**config.mk**
```make
export PLATFORM = asap7
export DESIGN_NAME = pulse_meter
export DESIGN_NICKNAME = d
export VERILOG_FILES = /design/src/rtl/pulse_meter_pkg.sv /design/src/rtl/sync_edge_detect.sv /design/src/rtl/pulse_meter.sv
export SDC_FILE = /design/constraint.sdc
export NUM_CORES = 1
export LEC_CHECK = 0
export ABC_AREA = 1
export BUFFER_PORTS_ARGS = -buffer_cell BUFx3_ASAP7_75t_R
export CORE_MARGIN = 1
export CORE_UTILIZATION = 46
export CORNER = BC
export CTS_CLUSTER_DIAMETER = 40
export DETAILED_ROUTE_END_ITERATION = 8
export GPL_ROUTABILITY_DRIVEN = 1
export MAX_ROUTING_LAYER = M5
export PLACE_DENSITY = 0.66
export SLEW_MARGIN = 40
export SYNTH_ARGS = -nofsm -noshare
export SYNTH_HDL_FRONTEND = slang
export SYNTH_SLANG_ARGS = --single-unit
```
**constraint.sdc**
```tcl
# times in ps, capacitances in fF
create_clock -name clock -period 510 [get_ports clock]
set_input_delay 25.5 -clock clock [delete_from_list [all_inputs] [get_ports clock]]
set_output_delay 25.5 -clock clock [all_outputs]
set_load 3 [all_outputs]
```
**src/rtl/pulse_meter_pkg.sv**
```systemverilog
// Shared definitions for the pulse_meter block.
//
// Contents:
//   DEF_CNT_W        default width of the high/period counters and results
//   DEF_SYNC_STAGES  default synchronizer depth on the measured input
//   ST_*             2-bit measurement FSM encodings
//   state_e          typed FSM state built on the ST_* encodings
//
// Optional feature macro used by the block: PULSE_METER_TIMEOUT_EN.

package pulse_meter_pkg;

    localparam int unsigned DEF_CNT_W       = 16;
    localparam int unsigned DEF_SYNC_STAGES = 2;

    localparam logic [1:0] ST_IDLE  = 2'd0;
    localparam logic [1:0] ST_ARMED = 2'd1;
    localparam logic [1:0] ST_HIGH  = 2'd2;
    localparam logic [1:0] ST_LOW   = 2'd3;

    typedef enum logic [1:0] {
        StIdle  = ST_IDLE,
        StArmed = ST_ARMED,
        StHigh  = ST_HIGH,
        StLow   = ST_LOW
    } state_e;

endpackage

```
**src/rtl/sync_edge_detect.sv**
```systemverilog
// Multi-flop synchronizer with rising-edge detection.
//
// Parameters:
//   SYNC_STAGES  number of synchronizer flops (must be 2 or more)
// Ports:
//   clock     system clock, rising edge
//   reset     synchronous active-low reset; clears the chain and the delay flop
//   async_in  asynchronous input
//   level     synchronized level (last synchronizer stage)
//   rise      one-cycle pulse when level goes 0 -> 1

module sync_edge_detect
    import pulse_meter_pkg::*;
#(
    parameter int unsigned SYNC_STAGES = DEF_SYNC_STAGES
) (
    input  logic clock,
    input  logic reset,
    input  logic async_in,
    output logic level,
    output logic rise
);

    logic [SYNC_STAGES-1:0] sync_q;
    logic                   level_d_q;

    always_ff @(posedge clock) begin
        if (!reset) begin
            sync_q    <= '0;
            level_d_q <= 1'b0;
        end else begin
            sync_q    <= {sync_q[SYNC_STAGES-2:0], async_in};
            level_d_q <= sync_q[SYNC_STAGES-1];
        end
    end

    assign level = sync_q[SYNC_STAGES-1];
    assign rise  = level & ~level_d_q;

endmodule

```
**src/rtl/pulse_meter.sv**
```systemverilog
// Measures high width and period (in clock cycles) of an asynchronous pulse
// train and presents each completed measurement through a valid/ack handshake.
//
// Parameters:
//   CNT_W        counter / result width; counters saturate at 2^CNT_W-1
//   SYNC_STAGES  synchronizer depth on signal (2 or more)
// Ports:
//   clock       system clock, rising edge
//   reset       synchronous active-low reset
//   signal      asynchronous pulse train under measurement
//   meas_ack    consumer accepts the pending result
//   meas_valid  a captured result is pending
//   high_cnt    high cycles of the last full period
//   period_cnt  cycles from one rising edge to the next
//   overflow    a counter saturated during the captured period
//   overrun     sticky; a result was dropped while one was pending
//   timeout     (PULSE_METER_TIMEOUT_EN only) one-cycle pulse when the period
//               counter saturates and the measurement is abandoned
//
// Macro PULSE_METER_TIMEOUT_EN: when defined, a saturated period counter in
// HIGH or LOW returns the FSM to IDLE without capture and pulses timeout.
// When undefined, the FSM keeps waiting and the next rise captures saturated
// values with overflow set.

module pulse_meter
    import pulse_meter_pkg::*;
#(
    parameter int unsigned CNT_W       = DEF_CNT_W,
    parameter int unsigned SYNC_STAGES = DEF_SYNC_STAGES
) (
    input  logic             clock,
    input  logic             reset,
    input  logic             signal,
    input  logic             meas_ack,
    output logic             meas_valid,
    output logic [CNT_W-1:0] high_cnt,
    output logic [CNT_W-1:0] period_cnt,
    output logic             overflow,
    output logic             overrun
`ifdef PULSE_METER_TIMEOUT_EN
    ,
    output logic             timeout
`endif
);

    localparam logic [CNT_W-1:0] CNT_MAX = {CNT_W{1'b1}};
    localparam logic [CNT_W-1:0] CNT_ONE = {{(CNT_W-1){1'b0}}, 1'b1};

    logic s;
    logic rise;

    sync_edge_detect #(
        .SYNC_STAGES(SYNC_STAGES)
    ) u_sync (
        .clock   (clock),
        .reset   (reset),
        .async_in(signal),
        .level   (s),
        .rise    (rise)
    );

    // The synchronizer is flushed to 0 by reset, so s reads 0 for the first
    // SYNC_STAGES cycles regardless of signal. IDLE ignores s until the chain
    // holds a real sample, otherwise a signal already high at reset release
    // would look like a fresh rising edge.
    logic [SYNC_STAGES-1:0] fill_q;
    logic                   primed;

    always_ff @(posedge clock) begin
        if (!reset) begin
            fill_q <= '0;
        end else begin
            fill_q <= {fill_q[SYNC_STAGES-2:0], 1'b1};
        end
    end

    assign primed = fill_q[SYNC_STAGES-1];

    // Measurement FSM and counters
    state_e           state_q, state_d;
    logic [CNT_W-1:0] period_q, period_d;
    logic [CNT_W-1:0] high_q, high_d;
    logic             sat_q, sat_d;
    logic             capture;
`ifdef PULSE_METER_TIMEOUT_EN
    logic             timeout_q, timeout_d;
`endif

    always_comb begin
        state_d  = state_q;
        period_d = period_q;
        high_d   = high_q;
        sat_d    = sat_q;
        capture  = 1'b0;
`ifdef PULSE_METER_TIMEOUT_EN
        timeout_d = 1'b0;
`endif
        case (state_q)
            StIdle: begin
                if (primed && !s) begin
                    state_d = StArmed;
                end
            end
            StArmed: begin
                if (rise) begin
                    period_d = CNT_ONE;
                    high_d   = CNT_ONE;
                    sat_d    = 1'b0;
                    state_d  = StHigh;
                end
            end
            StHigh: begin
`ifdef PULSE_METER_TIMEOUT_EN
                if (period_q == CNT_MAX) begin
                    state_d   = StIdle;
                    timeout_d = 1'b1;
                end else
`endif
                begin
                    if (period_q == CNT_MAX) begin
                        sat_d = 1'b1;
                    end else begin
                        period_d = period_q + CNT_ONE;
                    end
                    if (s) begin
                        if (high_q == CNT_MAX) begin
                            sat_d = 1'b1;
                        end else begin
                            high_d = high_q + CNT_ONE;
                        end
                    end else begin
                        // The falling cycle counts toward the period only.
                        state_d = StLow;
                    end
                end
            end
            StLow: begin
                if (rise) begin
                    capture  = 1'b1;
                    period_d = CNT_ONE;
                    high_d   = CNT_ONE;
                    sat_d    = 1'b0;
                    state_d  = StHigh;
                end
`ifdef PULSE_METER_TIMEOUT_EN
                else if (period_q == CNT_MAX) begin
                    state_d   = StIdle;
                    timeout_d = 1'b1;
                end
`endif
                else if (period_q == CNT_MAX) begin
                    sat_d = 1'b1;
                end else begin
                    period_d = period_q + CNT_ONE;
                end
            end
            default: begin
                state_d = StIdle;
            end
        endcase
    end

    always_ff @(posedge clock) begin
        if (!reset) begin
            state_q  <= StIdle;
            period_q <= '0;
            high_q   <= '0;
            sat_q    <= 1'b0;
`ifdef PULSE_METER_TIMEOUT_EN
            timeout_q <= 1'b0;
`endif
        end else begin
            state_q  <= state_d;
            period_q <= period_d;
            high_q   <= high_d;
            sat_q    <= sat_d;
`ifdef PULSE_METER_TIMEOUT_EN
            timeout_q <= timeout_d;
`endif
        end
    end

`ifdef PULSE_METER_TIMEOUT_EN
    assign timeout = timeout_q;
`endif

    // Result registers and handshake
    logic             valid_q, valid_d;
    logic [CNT_W-1:0] high_cnt_q, high_cnt_d;
    logic [CNT_W-1:0] period_cnt_q, period_cnt_d;
    logic             overflow_q, overflow_d;
    logic             overrun_q, overrun_d;

    always_comb begin
        valid_d      = valid_q;
        high_cnt_d   = high_cnt_q;
        period_cnt_d = period_cnt_q;
        overflow_d   = overflow_q;
        overrun_d    = overrun_q;

        if (valid_q && meas_ack) begin
            valid_d   = 1'b0;
            overrun_d = 1'b0;
        end

        if (capture) begin
            // A same-cycle ack frees the slot, so the new result replaces it.
            if (!valid_q || meas_ack) begin
                valid_d      = 1'b1;
                high_cnt_d   = high_q;
                period_cnt_d = period_q;
                overflow_d   = sat_q;
            end else begin
                overrun_d = 1'b1;
            end
        end
    end

    always_ff @(posedge clock) begin
        if (!reset) begin
            valid_q      <= 1'b0;
            high_cnt_q   <= '0;
            period_cnt_q <= '0;
            overflow_q   <= 1'b0;
            overrun_q    <= 1'b0;
        end else begin
            valid_q      <= valid_d;
            high_cnt_q   <= high_cnt_d;
            period_cnt_q <= period_cnt_d;
            overflow_q   <= overflow_d;
            overrun_q    <= overrun_d;
        end
    end

    assign meas_valid = valid_q;
    assign high_cnt   = high_cnt_q;
    assign period_cnt = period_cnt_q;
    assign overflow   = overflow_q;
    assign overrun    = overrun_q;

endmodule
```
==> impl_metrics.py, run 1 <==
metrics = {
    "setup_path": {
        "critPathKind": "reg2reg",
        "cp_data_arrival_time_ps": 274,
        "slowest_stage": "DFFHQNx1",
        "cpPeakStageDelay_ps": 56,
        "critPathTopFamily": "simple AND/OR/NAND/NOR gates",
        "end_kind": "flop",
        "cp-start-kind": "flop",
        "critical_path_required_ps": 549,
        "crit_chain": "NOR2x2, NAND2x2, NOR2x2, NAND3x2, AOI21x1, BUFx6f, OA21x2, NOR2x1",
        "crit_buf_inv": 1,
        "startpoint": "high_q[0]",
        "critPathMaxFanout": 10,
        "r2r_start": "high_q[0]",
        "cp_common_cell": "NOR2x2",
    },
    "clock_tree": {
        "cts_setup_buffers": 0,
        "htree_num_levels": 3,
        "numCtsBuffers": 9,
        "hold_buffers": 2,
        "clockRootBuffer": "BUFx4",
        "cts.sinks": 75,
        "cts_buffer_depth": 2,
        "clock_latency_ps": 47,
        "cts_resized": 0,
        "cts_tree": "done",
        "clkSlewWorstSetupHoldPaths_ps": 17,
    },
    "timing": {
        "drv_slew": 0,
        "hold_ws_ps": 0.217,
        "grt_setup_unrepaired": "no",
        "maxSlewHeadroom_pct": 47.8,
        "period_needed_ps": 235,
        "post-route-period-util_pct": 46.1,
        "hold_violations": 0,
        "tns_ps": 0,
        "fmax_mhz": 4260,
        "tightest_slew_ps": 167,
        "fin_skew_ps": 2.96,
        "finalSetupViolCount": 0,
    },
    "placement": {
        "placed_cells": 527,
        "place_congestion": 0.588,
        "io_buffers": 38,
        "dpl.hpwl_um": 563,
    },
    "drt": {
        "vias": 3300,
        "antenna_left": 0,
        "drtIter0Drc": 78,
        "wl_per_cell_um": 1.44,
        "totalWireLength_um": 784,
        "routed_via_density": 6.06,
        "drt_first_pass_iters": 3,
        "drc": 0,
    },
    "final_layout": {
        "num_antenna_cells": 0,
        "drive_above_1_share_pct": 27.2,
        "final_cells": 545,
        "fill_cells": 604,
        "areaGrowthSynthToFinish_pct": 12.1,
        "final_common_cell": "INVx1",
        "fin_util_pct": 52.8,
        "final_cell_mix": "INVx1 (78), DFFHQNx1 (75), NAND2x1 (70)",
        "layout.nets": 467,
    },
    "min_path": {
        "hold_start": "reset",
        "holdCritPathClass": "in2reg",
    },
    "yosys": {
        "synth_top_area_cell": "DFFHQNx1",
        "synthSimpleGateAreaFrac_pct": 27.3,
        "synthTopCellsByArea": "DFFHQNx1 (41%), NAND2x1 (12%), OA211x2 (7.9%), INVx1 (6.4%), NOR2x1 (6.1%)",
        "synth_adder_area_share_pct": 0,
        "synth_xor_area_share_pct": 0.605,
        "netlist_area_um2": 53.0,
        "synth_comb_area_leader": "simple AND/OR/NAND/NOR gates",
        "ys_ff_latch": 75,
        "syn_nets": 431,
        "synth_cell_type_count": 32,
        "async_flop_share_pct": 0,
        "syn_avg_cell_area_um2": 0.124,
        "ys_seq_area_share_pct": 41.2,
        "synth_ff_type": "DFFHQNx1",
        "synth_top_area_share_pct": 41.2,
        "synthCells": 427,
        "synth_compound_area_share_pct": 21.0,
        "synth_warnings": 1,
    },
    "global_route": {
        "grt_max_degree": 45,
        "grt_pass1_vias": 3140,
        "grt_overflow": 0,
        "grt_pass1_wl_um": 1350,
        "grt.total_usage_pct": 8.08,
    },
    "floorplan": {
        "initial_core_util_pct": 47.1,
        "dieArea_um2": 162,
        "ioPinCount": 39,
        "fp.dieH_um": 12.7,
        "core_area_um2": 113,
        "num_rows": 39,
        "die_w_um": 12.7,
    },
    "power_and_ir_drop": {
        "power_density_nw_per_um2": 6340,
        "p_total_w": 0.000377,
        "vdd_drop_max_v": 0.00212,
        "leakagePower_nw": 40.1,
    },
    "job": {
        "maxCapViolations": 0,
    },
    "status": {
        "status": "complete, no violations",
    },
}
worst register-to-register path, stage by stage, from the launching register on:
cell and delay [ps]:
DFFHQNx1 56, NOR2x2 23, NAND2x2 21, NOR2x2 20, NAND3x2 20, AOI21x1 30
BUFx6f 30, OA21x2 21, NOR2x1 7
kinds of logic after synthesis:
logic type | count (synthesis)
xor gates and xnor gates | 2
DFF | 75
and+or+nand+nor | 153
AOI/OAI and AO/OA | 98
buffers and inverters | 99
report_power, final:
| group | internal (W) | switching (W) |
|---|---|---|
| Clock | 0.0000640 | 0.0000774 |
| Combinational | 0.00000381 | 0.00000792 |
| Sequential | 0.000222 | 0.00000132 |
| Total | 0.000290 | 0.0000867 |
area by class of cell:
| cell class | instances | area, um^2 | area share [%] |
|---|---|---|---|
| Inverter | 81 | 3.59 | 6.03 |
| Tap cell | 78 | 2.27 | 3.83 |
| Timing Repair Buffer | 43 | 4.26 | 7.16 |
| Sequential cell | 75 | 21.9 | 36.8 |
| Multi-Input combinational cell | 253 | 25.9 | 43.6 |
| Clock buffer | 11 | 1.27 | 2.13 |
| Clock inverter | 4 | 0.292 | 0.490 |
sequential cells by signal, indices dropped and copies added (netlist names):
register,flops
high_cnt,16
period_q,16
fill_q,2
sat_q,1
high_q,16
meas_valid,1
overflow,1
u_sync.sync_q,2
u_sync.level_d_q,1
state_q,2
period_cnt,16
overrun,1
routing by layer:
metal,wire (um),global-route usage (%)
M7,0,-
M6,0,-
M5,22,2.12
M4,35,2.08
M3,354,11.6
M2,372,14.7
path summary, 6_finish.rpt:
kind,end,slack [ps],depth (start not counted)
worst max register to register,high_q[14],275,8
worst min register to register,fill_q[1],32,1
worst max-delay path,high_q[14],275,8
worst min-delay path,fill_q[0],0.2,1
synthesized netlist by cell type (2+ instances only):
| cell | n |
|---|---|
| AOI22x1 | 3 |
| NOR2x1 | 37 |
| OAI21x1 | 10 |
| NOR2x2 | 3 |
| BUFx3 | 2 |
| OA21x2 | 7 |
| BUFx2 | 11 |
| AND2x2 | 13 |
| NAND3x1 | 6 |
| INVx1 | 78 |
| DFFHQNx1 | 75 |
| AND3x1 | 12 |
| AO21x1 | 16 |
| AND4x1 | 2 |
| INVx2 | 3 |
| AOI21x1 | 23 |
| OR4x1 | 3 |
| OA211x2 | 36 |
| OR2x4 | 2 |
| NAND2x1 | 70 |
| BUFx6f | 4 |
stage by stage:
| stage | setup slack, ps | area [um^2] |
|---|---|---|
| after global routing | 266 | 59.5 |
| final | 275 | 59.5 |
| after detailed placement | 220 | 57.6 |
| after floorplan | 302 | 53.0 |
| after CTS | 271 | 59.3 |
| after global placement | 224 | 57.0 |
Note: power is estimated with default switching activity, not from simulation.
==> run 2, diff against run 1 <==
ABC_AREA = 0   (was 1)
clock period = 230 ps   (was 510 ps; I/O delays follow)
==> run 2 against run 1 <==
Net effect:
- total power grew 140%
- non-clock buffer count grew 20
- wire length grew 18%
- synthesized cell count shrank 2.1%
- via count grew 12%
- register-to-register slack lost 250 ps
- final cell count grew 0.37%
- sequential cell count is the same
- sequential share of layout area shrank 0.49 points
- critical path type unchanged
- largest power group unchanged
- global-route usage grew 1.3 points
- count of clock-buffer cells in the layout grew 3
- first-iteration DRC count grew 100%
==> impl_metrics.py, run 2 <==
metrics = {
    "status": {
        "status": "complete, no violations",
    },
    "drt": {
        "dr_wl_m3_um": 421,
        "vias": 3691,
        "wl_m2_um": 429,
        "routed_via_density": 6.75,
        "wl_per_cell_um": 1.70,
        "totalWireLength_um": 928,
        "drc": 0,
        "drt_first_pass_iters": 4,
        "m4_length_um": 53,
        "antenna_left": 0,
        "drtIter0Drc": 159,
    },
    "global_route": {
        "grt_overflow": 0,
        "grt.total_usage_pct": 9.39,
        "grt_pass1_wl_um": 1570,
        "grt_pass1_vias": 3468,
        "grt_max_degree": 50,
    },
    "job": {
        "maxCapViolations": 0,
    },
    "yosys": {
        "yosys-top-cells-count": "DFFHQNx1 (75), INVx1 (75), NAND2x1 (40), OA211x2 (40), BUFx2 (23)",
        "synth_ff_type": "DFFHQNx1",
        "synthTopCellsByArea": "DFFHQNx1 (41%), OA211x2 (8.8%), NAND2x1 (6.6%), INVx1 (6.2%), AND3x1 (3.3%)",
        "netlist_area_um2": 52.8,
        "synthCells": 418,
        "syn_avg_cell_area_um2": 0.126,
        "ys_seq_area_share_pct": 41.4,
        "syn_nets": 422,
        "synth_warnings": 1,
        "async_flop_share_pct": 0,
        "synth_top_area_cell": "DFFHQNx1",
        "synth_cell_type_count": 28,
        "ys_ff_latch": 75,
        "synth_top_area_share_pct": 41.4,
    },
    "setup_path": {
        "cp-start-kind": "flop",
        "critPathKind": "reg2reg",
        "critPathMaxFanout": 13,
        "rr_worst_depth": 4,
        "cp_data_arrival_time_ps": 250,
        "end_kind": "flop",
        "r2r-end": "period_q[2]",
        "r2r_slack_ps": 25,
        "r2r_start": "period_q[5]",
        "critical_path_required_ps": 276,
    },
    "final_layout": {
        "stdcell_area_um2": 60.3,
        "final_cell_mix": "INVx1 (75), DFFHQNx1 (75), BUFx3 (53)",
        "num_antenna_cells": 0,
        "areaGrowthSynthToFinish_pct": 14.1,
        "layout.nets": 468,
        "drive_above_1_share_pct": 31.6,
    },
    "power_and_ir_drop": {
        "power_density_nw_per_um2": 15100,
        "p_total_w": 0.000912,
        "vdd_drop_max_v": 0.00857,
        "leakagePower_nw": 39.4,
    },
    "timing": {
        "fin_skew_ps": 3.52,
        "finalSetupViolCount": 0,
        "fmax_mhz": 4890,
        "tightest_slew_ps": 82.2,
        "maxSlewHeadroom_pct": 74.3,
        "post-route-period-util_pct": 89.0,
        "hold_violations": 0,
        "tns_ps": 0,
        "drv_slew": 0,
        "grt_setup_unrepaired": "no",
        "period_needed_ps": 205,
    },
    "floorplan": {
        "dieArea_um2": 162,
        "core_area_um2": 112,
        "die_w_um": 12.7,
        "initial_core_util_pct": 47.2,
        "num_rows": 39,
        "ioPinCount": 39,
        "fp.dieH_um": 12.7,
    },
    "clock_tree": {
        "clkSlewWorstSetupHoldPaths_ps": 19,
        "cts_setup_buffers": 0,
        "clock_latency_ps": 48,
        "htree_num_levels": 3,
        "cts_buffer_depth": 2,
        "cts.sinks": 75,
        "cts_resized": 0,
        "cts_tree": "done",
        "clockRootBuffer": "BUFx4",
        "numCtsBuffers": 9,
    },
    "placement": {
        "dpl.hpwl_um": 641,
        "dpl_cell_area_um2": 57.6,
        "io_buffers": 38,
        "place_congestion": 0.612,
    },
    "min_path": {
        "holdPathStages": 5,
        "holdPathEnd": "u_sync.sync_q[0]",
        "holdCritPathClass": "in2reg",
        "hold_start": "signal",
    },
}
## run 2: cell count changes after synthesis, sizes merged, moves of 8 or more
cell and change:
NAND2 -31, AOI21 -15, NOR2 -24, AND5 +12, OR3 +14, OR4 +8
BUF +10, AND3 +8
## run 2: cell families (layout without fill, tap and decap cells)
group | Yosys count | in the layout | synth area share [%]
buf+inv | 103 | 154 | 10.8
simple gates | 151 | 151 | 27.2
flops | 75 | 75 | 41.4
compound gates | 89 | 89 | 20.6
## run 2: repair_timing
| action | 4_1_cts | 5_1_grt |
|---|---|---|
| hold buffers | 8 | 0 |
| endpoints found under the setup margin | 0 | 0 |
| hold endpoints to repair | 4 | 0 |
## run 2: how the worst max path moves through the flow
| stage | startpoint | cells past startpoint | slack (ps) | endpoint |
|---|---|---|---|---|
| 5_1_grt | period_q[5] | 4 | 21 | period_q[6] |
| 2_1_floorplan | high_q[5] | 6 | 25 | high_q[10] |
| 3_3_place_gp | period_q[5] | 4 | 25 | period_q[2] |
| 3_5_place_dp | period_q[5] | 4 | 22 | period_q[6] |
| 4_1_cts | period_q[5] | 4 | 27 | period_q[2] |
| 6_report | period_q[5] | 4 | 25 | period_q[2] |
## run 2: power breakdown
part | total, W | leakage (nW) | switching [W] | internal [W]
clock network | 0.000389 | 1.69 | 0.000178 | 0.000211
logic | 0.0000280 | 25.4 | 0.0000175 | 0.0000105
registers | 0.000495 | 12.3 | 0.00000263 | 0.000492
total | 0.000912 | 39.4 | 0.000198 | 0.000713
## run 2: layout make-up
| cell class | instances | area (um^2) |
|---|---|---|
| Multi-Input combinational cell | 240 | 25.3 |
| Sequential cell | 75 | 21.9 |
| Timing Repair Buffer | 63 | 5.51 |
| Inverter | 75 | 3.28 |
| Clock buffer | 14 | 1.90 |
| Fill cell | 605 | 51.8 |
| Clock inverter | 2 | 0.146 |
| Tap cell | 78 | 2.27 |
## run 2: per-layer routing
metal	share of wire [%]	global-route usage, %	up-vias
M1	-	-	1537
M2	46	17.8	1962
M3	45	13.3	161
M4	5.7	2.10	31
M5	2.5	2.19	0
M6	0	-	0
M7	0	-	-
## run 2: through the flow
stage               hold WS [ps]  setup slack [ps]  std cells  utilization, %
floorplan                   2.30              24.8        418               -
global placement            24.5              25.3        523            51.5
detailed placement          24.7              22.1        523            51.5
CTS                         7.29              26.6        547            53.8
global route                6.73              20.5        547            53.8
finish                      8.76              25.3        547            53.8
## run 2: critical path, stage by stage (launching register included)
cell and delay (ps):
DFFHQNx1 49, OR4x1 43, OR4x1 60, AO21x1 24, OA211x2 25
==> run 3, diff against run 2 <==
==> constraint.sdc (replaced) <==
# times in ps, capacitances in fF
create_clock -name clock -period 230 [get_ports clock]
set_input_delay 46 -clock clock [delete_from_list [all_inputs] [get_ports clock]]
set_output_delay 46 -clock clock [all_outputs]
set_load 3 [all_outputs]
==> run 3 against run 2 <==
Net effect:
- hold slack better by 0.27 ps
- register-to-register slack better by 2 ps
- final cell count down 1.1%
- setup slack better by 2.0 ps
- largest cell class unchanged
- non-clock buffer count down 6
- clock skew down 0.46 ps
- sequential cell count unchanged
- fmax up 0.98%
- wire length up 0.22%
==> impl_metrics.py, run 3 (same netlist as run 2, synthesis figures left out) <==
metrics = {
    "clock_tree": {
        "cts_resized": 0,
        "cts.sinks": 75,
        "clock_latency_ps": 47,
        "clockRootBuffer": "BUFx4",
        "cts_setup_buffers": 0,
        "cts_buffer_depth": 2,
        "numCtsBuffers": 9,
        "clkSlewWorstSetupHoldPaths_ps": 17,
        "hold_buffers": 0,
        "cts_tree": "done",
        "htree_num_levels": 3,
    },
    "setup_path": {
        "critPathTopFamily": "simple AND/OR/NAND/NOR gates",
        "cp-start-kind": "flop",
        "critPathMaxFanout": 18,
        "slowest_stage": "DFFHQNx1",
        "end_kind": "flop",
        "cp_data_arrival_time_ps": 248,
        "rr_worst_depth": 5,
        "cpPeakStageDelay_ps": 48,
        "crit_chain": "OR5x1, OR4x1, BUFx3, AND2x2, AO32x1",
        "cp.depth": 5,
        "crit_buf_inv": 1,
        "critPathKind": "reg2reg",
        "critical_path_required_ps": 275,
    },
    "timing": {
        "finalSetupViolCount": 0,
        "drv_slew": 0,
        "grt_setup_unrepaired": "no",
        "tns_ps": 0,
        "hold_violations": 0,
        "worst_slack_ps": 27.3,
        "tightest_slew_ps": 84.9,
        "maxSlewHeadroom_pct": 73.5,
        "fmax_mhz": 4930,
        "post-route-period-util_pct": 88.1,
        "fin_skew_ps": 3.06,
        "period_needed_ps": 203,
    },
    "drt": {
        "antenna_left": 0,
        "wl_per_cell_um": 1.72,
        "drtIter0Drc": 105,
        "routed_via_density": 6.82,
        "drc": 0,
        "vias": 3687,
        "drt_first_pass_iters": 3,
        "totalWireLength_um": 930,
    },
    "placement": {
        "place_congestion": 0.598,
        "post-place-ws_ps": 25.9,
        "io_buffers": 38,
        "dpl.hpwl_um": 654,
    },
    "status": {
        "status": "complete, no violations",
    },
    "floorplan": {
        "core_area_um2": 112,
        "ioPinCount": 39,
        "dieArea_um2": 162,
        "die_w_um": 12.7,
        "fp.dieH_um": 12.7,
        "num_rows": 39,
        "initial_core_util_pct": 47.2,
    },
    "final_layout": {
        "layout.nets": 462,
        "fin_util_pct": 53.4,
        "areaGrowthSynthToFinish_pct": 13.2,
        "final_cell_mix": "INVx1 (75), DFFHQNx1 (75), BUFx3 (54)",
        "drive_above_1_share_pct": 30.7,
        "num_antenna_cells": 0,
    },
    "global_route": {
        "grt_overflow": 0,
        "grt_pass1_wl_um": 1530,
        "grt.total_usage_pct": 9.28,
        "grt_pass1_vias": 3427,
        "grt_max_degree": 43,
    },
    "min_path": {
        "holdPathStages": 2,
        "holdCritPathClass": "in2reg",
    },
    "job": {
        "maxCapViolations": 0,
    },
    "power_and_ir_drop": {
        "vdd_drop_max_v": 0.00652,
        "power_density_nw_per_um2": 14900,
        "leakagePower_nw": 39.2,
    },
}
run 3: cell count changes in the layout (fill, tap and decap cells not counted):
cell	previous run	this run
BUFx24	1	0
BUFx12	1	3
INVx3	2	0
BUFx2	9	4
BUFx6f	2	3
BUFx4f	2	0
BUFx3	53	54
run 3: cell type report:
type,instances,area [um^2]
Inverter,75,3.28
Tap cell,78,2.27
Clock buffer,16,1.91
Timing Repair Buffer,57,5.16
Multi-Input combinational cell,240,25.3
Sequential cell,75,21.9
Fill cell,606,52.2
run 3: routing by layer:
metal | vias up | wire (um) | track usage (%) | part of all wire [%]
M6 | 0 | 0 | - | 0
M5 | 0 | 24 | 2.80 | 2.6
M4 | 30 | 60 | 1.90 | 6.5
M1 | 1525 | - | - | -
M3 | 176 | 426 | 12.9 | 46
M7 | - | 0 | - | 0
M2 | 1956 | 419 | 17.5 | 45
run 3: final timing paths:
check | slack (ps) | end | from
hold / removal | 9 | overrun | meas_ack
setup / recovery | 27 | high_q[2] | high_q[5]
setup reg to reg | 27 | high_q[2] | high_q[5]
hold reg to reg | 33 | fill_q[1] | fill_q[0]
run 3: power by group:
group / internal [W] / switching (W)
clock: 0.000203 / 0.000164
sequential: 0.000493 / 0.00000231
combinational: 0.00000931 / 0.0000174
run 3: per-stage QoR:
stage          instance area, um^2  hold WS, ps  power (W)  std cells
2_1_floorplan                 52.8         32.8   0.000535        418
3_3_place_gp                  57.9         32.8   0.000540        525
3_5_place_dp                  57.9         33.3   0.000540        525
4_1_cts                       59.8         7.20   0.000895        541
5_1_grt                       59.8         5.20   0.000910        541
6_report                      59.8         9.03   0.000889        541
run 3: worst reg2reg max path, delay by kind of cell, from the launching register on:
kind | cells | stage delay [ps]
DFF | 1 | 48
buffers and inverters | 1 | 27
and+or+nand+nor | 3 | 101
AOI/OAI and AO/OA | 1 | 26
